==> src/rtl/config_pkg.sv <==
// Shared numeric configuration: element format and vector shape of the rowwise unit.
package config_pkg;

  localparam int D   = 4;
  localparam int FpW = 16;

  typedef logic signed [FpW-1:0] fixed_point_t;
  typedef fixed_point_t [D-1:0]  vector_t;

endpackage

==> src/rtl/rr_picker.sv <==
// Combinational round-robin picker: first valid index at or after the pointer, wrapping.
module rr_picker #(
  parameter  int NumReq = 4,
  localparam int IdxW   = $clog2(NumReq)
) (
  input  logic [NumReq-1:0] valid_i,
  input  logic [IdxW-1:0]   ptr_i,
  output logic [NumReq-1:0] onehot_o,
  output logic [IdxW-1:0]   idx_o,
  output logic              any_o
);

  int              j;
  logic [IdxW-1:0] j_idx;

  always_comb begin
    onehot_o = '0;
    idx_o    = '0;
    any_o    = 1'b0;
    j        = 0;
    j_idx    = '0;
    for (int k = 0; k < NumReq; k++) begin
      // Wrap without a modulo so non-power-of-two NumReq stays cheap.
      j = int'(ptr_i) + k;
      if (j >= NumReq) j = j - NumReq;
      j_idx = IdxW'(j);
      if (!any_o && valid_i[j_idx]) begin
        any_o           = 1'b1;
        idx_o           = j_idx;
        onehot_o[j_idx] = 1'b1;
      end
    end
  end

endmodule

==> src/rtl/rowwise_arbiter.sv <==
// Shares one rowwise operation unit among NumReq requesters, one transaction at a time,
// with round-robin selection and a per-requester response handshake.
module rowwise_arbiter
  import config_pkg::*;
#(
  parameter  int NumReq = 4,
  localparam int IdxW   = $clog2(NumReq)
) (
  input  logic                clk_i,
  input  logic                rst_ni,
  input  vector_t             req_a_i [NumReq],
  input  vector_t             req_b_i [NumReq],
  input  logic [NumReq-1:0]   req_valid_i,
  output logic [NumReq-1:0]   req_ready_o,
  output vector_t             rsp_vector_o,
  output logic [NumReq-1:0]   rsp_valid_o,
  input  logic [NumReq-1:0]   rsp_ready_i,
  output vector_t             op_a_o,
  output vector_t             op_b_o,
  output logic                op_in_valid_o,
  input  logic                op_in_ready_i,
  input  vector_t             op_vector_i,
  input  logic                op_out_valid_i,
  output logic                op_out_ready_o,
  output logic [IdxW-1:0]     grant_id_o,
  output logic                busy_o,
  output logic [31:0]         txn_count_o
);

  typedef enum logic [1:0] {IDLE, ISSUE, WAIT_RESULT, RESPOND} state_e;

  state_e          state_q;
  logic [IdxW-1:0] rr_ptr_q, rr_ptr_d, grant_q;
  vector_t         a_q, b_q, result_q;
  logic [31:0]     txn_q;

  logic [NumReq-1:0] pick_onehot;
  logic [IdxW-1:0]   pick_idx;
  logic              pick_any;

  rr_picker #(.NumReq(NumReq)) u_picker (
    .valid_i  (req_valid_i),
    .ptr_i    (rr_ptr_q),
    .onehot_o (pick_onehot),
    .idx_o    (pick_idx),
    .any_o    (pick_any)
  );

  always_comb begin
    if (int'(grant_q) == NumReq - 1) rr_ptr_d = '0;
    else                             rr_ptr_d = grant_q + 1'b1;
  end

  always_ff @(posedge clk_i or negedge rst_ni) begin
    if (!rst_ni) begin
      state_q  <= IDLE;
      rr_ptr_q <= '0;
      grant_q  <= '0;
      a_q      <= '0;
      b_q      <= '0;
      result_q <= '0;
      txn_q    <= '0;
    end else begin
      case (state_q)
        IDLE: begin
          if (pick_any) begin
            grant_q <= pick_idx;
            a_q     <= req_a_i[pick_idx];
            b_q     <= req_b_i[pick_idx];
            state_q <= ISSUE;
          end
        end
        // Operands stay frozen through WAIT_RESULT: the unit reads them element by element.
        ISSUE: begin
          if (op_in_ready_i) state_q <= WAIT_RESULT;
        end
        WAIT_RESULT: begin
          if (op_out_valid_i) begin
            result_q <= op_vector_i;
            state_q  <= RESPOND;
          end
        end
        RESPOND: begin
          if (rsp_ready_i[grant_q]) begin
            rr_ptr_q <= rr_ptr_d;
            if (txn_q != 32'hFFFF_FFFF) txn_q <= txn_q + 32'd1;
            state_q  <= IDLE;
          end
        end
        default: state_q <= IDLE;
      endcase
    end
  end

  // Only the IDLE winner sees ready; everything else is refused while a transaction is open.
  assign req_ready_o    = (state_q == IDLE) ? pick_onehot : '0;
  assign op_in_valid_o  = (state_q == ISSUE);
  assign op_out_ready_o = (state_q == WAIT_RESULT);
  assign op_a_o         = a_q;
  assign op_b_o         = b_q;
  assign rsp_vector_o   = result_q;
  assign grant_id_o     = grant_q;
  assign busy_o         = (state_q != IDLE);
  assign txn_count_o    = txn_q;

  always_comb begin
    rsp_valid_o = '0;
    if (state_q == RESPOND) rsp_valid_o[grant_q] = 1'b1;
  end

endmodule
==> config.mk <==
export PLATFORM = ihp-sg13g2
export DESIGN_NAME = rowwise_arbiter
export DESIGN_NICKNAME = d
export VERILOG_FILES = /design/src/rtl/config_pkg.sv /design/src/rtl/rr_picker.sv /design/src/rtl/rowwise_arbiter.sv
export SDC_FILE = /design/constraint.sdc
export NUM_CORES = 1
export LEC_CHECK = 0
export ABC_AREA = 1
export BUFFER_PORTS_ARGS = -buffer_cell sg13g2_buf_2
export CORE_MARGIN = 25
export CORE_UTILIZATION = 33
export DETAILED_ROUTE_END_ITERATION = 7
export PLACE_DENSITY = 0.68
export SKIP_LAST_GASP = 1
export SLEW_MARGIN = 0
export SYNTH_ARGS = -nofsm -noshare
export SYNTH_HDL_FRONTEND = slang
export SYNTH_HIERARCHICAL = 1
export SYNTH_SLANG_ARGS = --single-unit
==> constraint.sdc <==
create_clock -name clk_i -period 6.3 [get_ports clk_i]
set_input_delay 0.945 -clock clk_i [delete_from_list [all_inputs] [get_ports clk_i]]
set_output_delay 0.945 -clock clk_i [all_outputs]
set_load 0.05 [all_outputs]
==> impl_metrics.prom, run 1 <==
# TYPE chip_impl_metric gauge
chip_impl_info{name="outcome",value="finished clean"} 1
chip_impl_metric{name="finalMaxSlewViolations",unit=""} 0
chip_impl_metric{name="timing.final.setup_violations",unit=""} 0
chip_impl_info{name="rr_endpoint",value="txn_count_o[22]"} 1
chip_impl_info{name="yosysTopAreaCell",value="sg13g2_dfrbpq_1"} 1
chip_impl_metric{name="clock_sinks",unit=""} 230
chip_impl_metric{name="io_buffer_count",unit=""} 824
chip_impl_info{name="worstHoldStart",value="txn_count_o[18]"} 1
chip_impl_metric{name="via_count",unit=""} 15107
chip_impl_metric{name="layout_min_cycle_time",unit="ns"} 3.68
chip_impl_metric{name="num_antenna_cells",unit=""} 0
chip_impl_metric{name="drt_iter0_markers",unit=""} 1070
chip_impl_metric{name="clk_latency",unit="ns"} 0.30
chip_impl_info{name="synth_top_cells_by_count",value="sg13g2_a21oi_1, sg13g2_o21ai_1, sg13g2_dfrbpq_1"} 1
chip_impl_info{name="crit_type",value="flip-flop to flip-flop"} 1
chip_impl_info{name="synth_top_cells_by_area",value="sg13g2_dfrbpq_1, sg13g2_mux2_1, sg13g2_a21oi_1"} 1
chip_impl_metric{name="drtPass1Iterations",unit=""} 5
chip_impl_metric{name="io_pins",unit=""} 825
chip_impl_metric{name="worst-path-max-fanout",unit=""} 8
chip_impl_info{name="worst_path_most_repeated_cell",value="sg13g2_nor3_2"} 1
chip_impl_info{name="crit_path_top_delay_cell",value="sg13g2_nand4_1"} 1
chip_impl_metric{name="die-width",unit="um"} 323
chip_impl_metric{name="worst_clock_skew",unit="ns"} 0.0146
chip_impl_metric{name="cts.repair_timing.setup_buffer_count",unit=""} 0
chip_impl_info{name="hold-path-endpoint",value="txn_count_o[18]"} 1
chip_impl_metric{name="metal4_length",unit="um"} 3040
chip_impl_metric{name="avgViaCountPerCell",unit=""} 5.97
chip_impl_metric{name="final_hold_viol_count",unit=""} 0
chip_impl_metric{name="cts.repair.resized",unit=""} 0
chip_impl_metric{name="netlist_instances",unit=""} 1586
chip_impl_metric{name="initial_utilization",unit="%"} 33.6
chip_impl_metric{name="maxSlewHeadroom",unit="%"} 75.8
chip_impl_metric{name="synth.avg_cell_area",unit="um2"} 15.5
chip_impl_metric{name="routed_wire_length_per_instance",unit="um"} 36.9
chip_impl_metric{name="critPathRequiredTime",unit="ns"} 6.46
chip_impl_metric{name="synthDistinctLibCells",unit=""} 29
chip_impl_metric{name="drt.antenna.violating_nets",unit=""} 0
chip_impl_metric{name="netlist.area_leader.share",unit="%"} 45.9
chip_impl_metric{name="drive_gt1_share",unit="%"} 35.4
chip_impl_metric{name="grt_pass1_vias",unit=""} 15588
chip_impl_metric{name="crit_path_max_incr_delay",unit="ns"} 0.42
chip_impl_info{name="min_path_type",value="flip-flop to flip-flop"} 1
chip_impl_info{name="ctsRootBufferMaster",value="sg13g2_buf_8"} 1
chip_impl_info{name="grt-busiest-layer",value="Metal2"} 1
chip_impl_info{name="critPathCaptureType",value="flip-flop"} 1
chip_impl_metric{name="timing.critical_path.buf_inv",unit=""} 3
chip_impl_metric{name="hold_buffers",unit=""} 0
chip_impl_metric{name="ys_seq_elements",unit=""} 230
chip_impl_metric{name="multi_input_comb_area",unit="um2"} 11300
chip_impl_metric{name="use_metal4",unit="%"} 0.225
chip_impl_metric{name="gp_congestion",unit=""} 0.670
chip_impl_metric{name="rows",unit=""} 71
chip_impl_metric{name="cts_htree_levels",unit=""} 3
chip_impl_metric{name="cp.arrival",unit="ns"} 3.84
chip_impl_metric{name="globalRouteOverflowTotal",unit=""} 0
chip_impl_metric{name="yosysSeqAreaShare",unit="%"} 45.9
chip_impl_metric{name="filler_cell_count",unit=""} 4405
chip_impl_info{name="critPathTopFamily",value="simple AND/OR/NAND/NOR gates"} 1
chip_impl_metric{name="initial_antenna_violation_count",unit=""} 0
chip_impl_metric{name="yosys_synthesis_warning_count",unit=""} 4
chip_impl_metric{name="grt_use_metal3",unit="%"} 19.6
chip_impl_metric{name="dp_hpwl",unit="um"} 81500
chip_impl_metric{name="fin_nets",unit=""} 3116
chip_impl_metric{name="transition_time_of_the_tightest_slew_check_pin",unit="ns"} 0.607
chip_impl_metric{name="global_route.usage.total",unit="%"} 11.1
chip_impl_metric{name="synthesis.nets",unit=""} 2174
chip_impl_metric{name="max_freq",unit="MHz"} 272
chip_impl_metric{name="nWellTaps",unit=""} 0
chip_impl_info{name="worstReg2RegStart",value="txn_count_o[0]"} 1
chip_impl_metric{name="drv_cap",unit=""} 0
chip_impl_metric{name="whs_path_depth",unit=""} 2
chip_impl_metric{name="sequential_cell_area",unit="um2"} 11300
chip_impl_metric{name="accumulated_negative_setup_slack",unit="ns"} 0
chip_impl_metric{name="die-area",unit="um2"} 104000
chip_impl_metric{name="grt_pass1_wl",unit="um"} 127000
chip_impl_metric{name="clkSlewWorstSetupHoldPaths",unit="ns"} 0.03
chip_impl_metric{name="metal2_length",unit="um"} 44100
chip_impl_metric{name="area_growth",unit="%"} 38.7
chip_impl_metric{name="maximum_number_of_pins_on_one_net_before_global_route_repair",unit=""} 9
chip_impl_metric{name="syn_area",unit="um2"} 24600
chip_impl_metric{name="fp.coreArea",unit="um2"} 73000
chip_impl_info{name="tritoncts",value="built"} 1
chip_impl_metric{name="grt_util_metal2",unit="%"} 24.9
chip_impl_metric{name="metal3_length",unit="um"} 46100
chip_impl_info{name="rsz0062_at_grt",value="false"} 1
chip_impl_metric{name="finalCritPeriodShare",unit="%"} 58.4
chip_impl_info{name="dominantRegCellSynth",value="sg13g2_dfrbpq_1"} 1
chip_impl_metric{name="drv_fanout",unit=""} 0
chip_impl_info{name="post-synth-top-count-cell",value="sg13g2_a21oi_1"} 1
chip_impl_info{name="critical_path.cell_chain",value="nand3_1 > nor3_2 > nand4_1 > nor3_2 > nand3_1 > nor3_2 > nand3_1 > nor4_2 > nand4_1 > nor3_2 > nand4_1 > nand2_2 > buf_1 > buf_1 > buf_1 > nand2_2 > o21ai_1"} 1
chip_impl_metric{name="cts_buffers",unit=""} 38
chip_impl_metric{name="ff2ff_path_depth",unit=""} 17
chip_impl_metric{name="drc",unit=""} 0
chip_impl_info{name="worstSetupStartpointType",value="flip-flop"} 1
chip_impl_metric{name="postRouteWirelength",unit="um"} 93300
chip_impl_metric{name="rrSetupSlack",unit="ns"} 2.62
chip_impl_metric{name="cts_max_path_buffers",unit=""} 3
chip_impl_metric{name="die_h",unit="um"} 323
## flip-flops by register name, summed over array words and instances, names as in the netlist
signal        cells
rsp_vector_o     64
txn_count_o      32
grant_id_o        2
op_a_o           64
rr_ptr_q          2
op_b_o           64
state_q           2
## kinds of logic (layout without fill, tap and decap cells)
family	count (synthesis)	after routing	share of synthesized area, %
mux	192	192	14.2
flops	230	230	45.9
compound gates	560	560	20.7
buf+inv	291	1235	8.26
simple gates	294	294	9.82
xor+xnor	19	19	1.12
## layout by cell type, fill, tap and decap left out
cell type,count
sg13g2_nand3_1,18
sg13g2_inv_1,168
sg13g2_buf_16,32
sg13g2_buf_1,200
sg13g2_xnor2_1,16
sg13g2_and2_1,1
sg13g2_nor2b_1,15
sg13g2_nor4_2,1
sg13g2_inv_4,1
sg13g2_nand3b_1,1
sg13g2_nor2_1,154
sg13g2_buf_2,824
sg13g2_mux2_1,192
sg13g2_nand2_1,55
sg13g2_nand2b_1,4
sg13g2_nor2_2,1
sg13g2_a21oi_1,282
sg13g2_inv_2,1
sg13g2_nor3_2,7
sg13g2_and3_1,1
sg13g2_nand4_1,9
sg13g2_xor2_1,3
sg13g2_nand2_2,19
sg13g2_o21ai_1,274
sg13g2_or2_1,1
sg13g2_a22oi_1,4
sg13g2_nor3_1,7
sg13g2_buf_8,9
sg13g2_dfrbpq_1,230
## metrics by stage
step	setup slack (ns)	hold WS, ns	instance area (um2)	util (%)	cells
2_1_floorplan	3.52	0.297	24600	-	1586
3_3_place_gp	2.57	0.282	32400	44.3	2488
3_5_place_dp	2.44	0.290	32400	44.3	2488
4_1_cts	2.69	0.299	34000	46.6	2530
5_1_grt	2.24	0.311	34000	46.6	2530
6_report	2.62	0.297	34000	46.6	2530
## routing by layer
| layer | vias up | share of wire (%) |
|---|---|---|
| Metal1 | 7440 | - |
| Metal2 | 7249 | 47 |
| Metal3 | 416 | 49 |
| Metal4 | 2 | 3.3 |
| Metal5 | - | 0.019 |
## final cells by class
cell class | instances | area share, %
Sequential cell | 230 | 33.1
Multi-Input combinational cell | 1065 | 33.1
Timing Repair Buffer | 1024 | 26.2
Clock buffer | 41 | 4.89
Inverter | 169 | 2.72
Clock inverter | 1 | 0.0213
## worst max path at each step
stage | start | to | slack [ns] | depth (start not counted)
finish | txn_count_o[0] | txn_count_o[22] | 2.62 | 17
global route | txn_count_o[1] | txn_count_o[22] | 2.24 | 17
CTS | txn_count_o[0] | txn_count_o[22] | 2.69 | 17
detailed placement | req_valid_i[1] | op_a_o[39] | 2.44 | 20
global placement | req_valid_i[3] | op_a_o[39] | 2.57 | 20
floorplan | req_valid_i[1] | req_ready_o[1] | 3.52 | 9
## worst register-to-register path, stage by stage, from the launching register on
cell             delay (ns)
sg13g2_dfrbpq_1        0.24
sg13g2_nand3_1         0.24
sg13g2_nor3_2          0.26
sg13g2_nand4_1         0.28
sg13g2_nor3_2          0.15
sg13g2_nand3_1         0.15
sg13g2_nor3_2          0.11
sg13g2_nand3_1         0.14
sg13g2_nor4_2          0.16
sg13g2_nand4_1         0.29
sg13g2_nor3_2          0.19
sg13g2_nand4_1         0.42
sg13g2_nand2_2         0.18
sg13g2_buf_1           0.20
sg13g2_buf_1           0.20
sg13g2_buf_1           0.21
sg13g2_nand2_2         0.07
sg13g2_o21ai_1         0.05
Power of run 1 is left out: the tool's default activity adds up to more than one toggle a clock period on the data nets, which glitch-free logic cannot reach.
==> run 2, diff against run 1 <==
PLACE_DENSITY = 0.7   (was 0.68)
clock period = 3.3 ns   (was 6.3 ns; I/O delays follow)
==> run 2 against run 1 <==
Compared with the run above: global-route usage grew 0.27 points; hold slack lost 0.0041 ns; clock skew fell by 0.0028 ns; critical endpoint is now txn_count_o[3]; largest cell class unchanged; highest routed layer unchanged.
==> impl_metrics.prom, run 2 (same netlist as run 1, synthesis figures left out) <==
# TYPE chip_impl_metric gauge
chip_impl_info{name="outcome",value="finished clean"} 1
chip_impl_metric{name="nWellTaps",unit=""} 0
chip_impl_metric{name="gp_congestion",unit=""} 0.671
chip_impl_metric{name="io_buffer_count",unit=""} 824
chip_impl_info{name="worstReg2RegStart",value="txn_count_o[1]"} 1
chip_impl_metric{name="area_growth",unit="%"} 40.4
chip_impl_metric{name="rrSetupSlack",unit="ns"} 0.31
chip_impl_metric{name="crit_path_max_incr_delay",unit="ns"} 0.25
chip_impl_metric{name="postRouteWirelength",unit="um"} 95800
chip_impl_metric{name="clk_latency",unit="ns"} 0.30
chip_impl_metric{name="die-width",unit="um"} 323
chip_impl_metric{name="finalCritPeriodShare",unit="%"} 90.7
chip_impl_metric{name="dp_hpwl",unit="um"} 83400
chip_impl_metric{name="clkSlewWorstSetupHoldPaths",unit="ns"} 0.03
chip_impl_metric{name="max_freq",unit="MHz"} 334
chip_impl_info{name="crit_path_top_delay_cell",value="sg13g2_nand4_1"} 1
chip_impl_info{name="critical_path.cell_chain",value="nand3_1 > nor3_2 > nand4_1 > nor3_2 > nand3_1 > nor3_2 > nand3_1 > nor4_2 > nand4_1 > nor3_2 > nand4_1 > buf_4 > nand2_2 > buf_1 > buf_1 > nand2_1 > o21ai_1"} 1
chip_impl_info{name="tritoncts",value="built"} 1
chip_impl_metric{name="timing.final.setup_violations",unit=""} 0
chip_impl_metric{name="clock_sinks",unit=""} 230
chip_impl_metric{name="initial_antenna_violation_count",unit=""} 0
chip_impl_metric{name="transition_time_of_the_tightest_slew_check_pin",unit="ns"} 0.499
chip_impl_info{name="worstHoldStart",value="txn_count_o[31]"} 1
chip_impl_metric{name="final-instance-count-excl-fill",unit=""} 2572
chip_impl_metric{name="filler_cell_count",unit=""} 4351
chip_impl_metric{name="grt_pass1_wl",unit="um"} 130000
chip_impl_info{name="min_path_type",value="flip-flop to flip-flop"} 1
chip_impl_metric{name="grt_pass1_vias",unit=""} 15838
chip_impl_metric{name="global_route.usage.total",unit="%"} 11.3
chip_impl_metric{name="die-area",unit="um2"} 104000
chip_impl_metric{name="cts.repair.resized",unit=""} 0
chip_impl_metric{name="cts_max_path_buffers",unit=""} 3
chip_impl_metric{name="drt.antenna.violating_nets",unit=""} 0
chip_impl_metric{name="num_antenna_cells",unit=""} 0
chip_impl_metric{name="final_cell_utilization_of_the_core",unit="%"} 47.2
chip_impl_metric{name="die_h",unit="um"} 323
chip_impl_metric{name="critPathRequiredTime",unit="ns"} 3.47
chip_impl_metric{name="drt_iter0_markers",unit=""} 1057
chip_impl_metric{name="avgViaCountPerCell",unit=""} 5.98
chip_impl_metric{name="accumulated_negative_setup_slack",unit="ns"} 0
chip_impl_metric{name="fin_nets",unit=""} 3158
chip_impl_metric{name="drc",unit=""} 0
chip_impl_metric{name="worst_clock_skew",unit="ns"} 0.0118
chip_impl_info{name="commonest_non_fill_non_tap_cells_in_the_layout",value="sg13g2_buf_2, sg13g2_a21oi_1, sg13g2_o21ai_1"} 1
chip_impl_info{name="critPathCaptureType",value="flip-flop"} 1
chip_impl_metric{name="worst-path-max-fanout",unit=""} 8
chip_impl_info{name="crit_type",value="flip-flop to flip-flop"} 1
chip_impl_metric{name="globalRouteOverflowTotal",unit=""} 0
chip_impl_info{name="ctsRootBufferMaster",value="sg13g2_buf_8"} 1
chip_impl_metric{name="cts_htree_levels",unit=""} 3
chip_impl_metric{name="layout_min_cycle_time",unit="ns"} 2.99
chip_impl_metric{name="maxSlewHeadroom",unit="%"} 80.1
chip_impl_metric{name="drv_cap",unit=""} 0
chip_impl_info{name="rsz0062_at_grt",value="false"} 1
chip_impl_metric{name="final_hold_viol_count",unit=""} 0
chip_impl_info{name="worst_path_most_repeated_cell",value="sg13g2_nor3_2"} 1
chip_impl_metric{name="instance_count_after_placement_with_tap_cells_included",unit=""} 2528
chip_impl_metric{name="io_pins",unit=""} 825
chip_impl_metric{name="routed_wire_length_per_instance",unit="um"} 37.2
chip_impl_metric{name="drive_gt1_share",unit="%"} 35.6
chip_impl_metric{name="initial_utilization",unit="%"} 33.6
chip_impl_info{name="critical_path.startpoint",value="txn_count_o[1]"} 1
chip_impl_metric{name="finalMaxSlewViolations",unit=""} 0
chip_impl_metric{name="drtPass1Iterations",unit=""} 6
chip_impl_metric{name="cp.arrival",unit="ns"} 3.16
chip_impl_metric{name="drv_fanout",unit=""} 0
chip_impl_metric{name="maximum_number_of_pins_on_one_net_before_global_route_repair",unit=""} 9
chip_impl_info{name="final_common_cell",value="sg13g2_buf_2"} 1
chip_impl_metric{name="via_count",unit=""} 15381
chip_impl_metric{name="rows",unit=""} 71
chip_impl_info{name="worstSetupStartpointType",value="flip-flop"} 1
chip_impl_metric{name="cts_buffers",unit=""} 38
chip_impl_metric{name="fp.coreArea",unit="um2"} 73000
==> run 2: cell type report <==
type,instances,area (um2),area share [%]
clock buffers,41,1660,4.83
clock inverters,1,7.26,0.0211
inverters,169,925,2.68
multi-input cells,1065,11300,32.7
flip-flops and latches,230,11300,32.7
repair buffers,1066,9360,27.1
==> run 2: worst max-delay path: cells and delay by family (launching register included) <==
family	cells	cell delay, ns
compound gates	1	0.05
buf+inv	3	0.48
flops	1	0.24
simple gates	13	2.07
==> run 2: timing repair <==
| action | CTS | global route |
|---|---|---|
| hold buffers | 0 | 0 |
| setup buffers | 0 | 2 |
| setup endpoints to repair | 0 | 11 |
==> run 2: layer usage <==
metal / wire length [um] / GRT usage, % / vias to the layer above
Metal5: 238 / 0.0628 / -
Metal4: 3980 / 0.516 / 10
Metal3: 46000 / 19.5 / 541
Metal2: 45600 / 25.9 / 7310
Metal1: - / - / 7520
==> run 2: through the flow <==
stage	setup WS, ns	hold slack (ns)	instance area [um2]
2_1_floorplan	0.846	0.297	24600
3_3_place_gp	0.498	0.290	32800
3_5_place_dp	0.289	0.291	32800
4_1_cts	0.236	0.300	34500
5_1_grt	0.0408	0.317	34500
6_report	0.306	0.293	34500
==> run 2: path summary, 6_finish.rpt <==
kind | endpoint | cells after the start
max | txn_count_o[3] | 17
min | txn_count_o[31] | 2
max reg2reg | txn_count_o[3] | 17
min reg2reg | txn_count_o[31] | 2
max in group asynchronous | rsp_vector_o[9] | 5
min in group asynchronous | op_a_o[34] | 1
Power of run 2 is left out for the same reason.
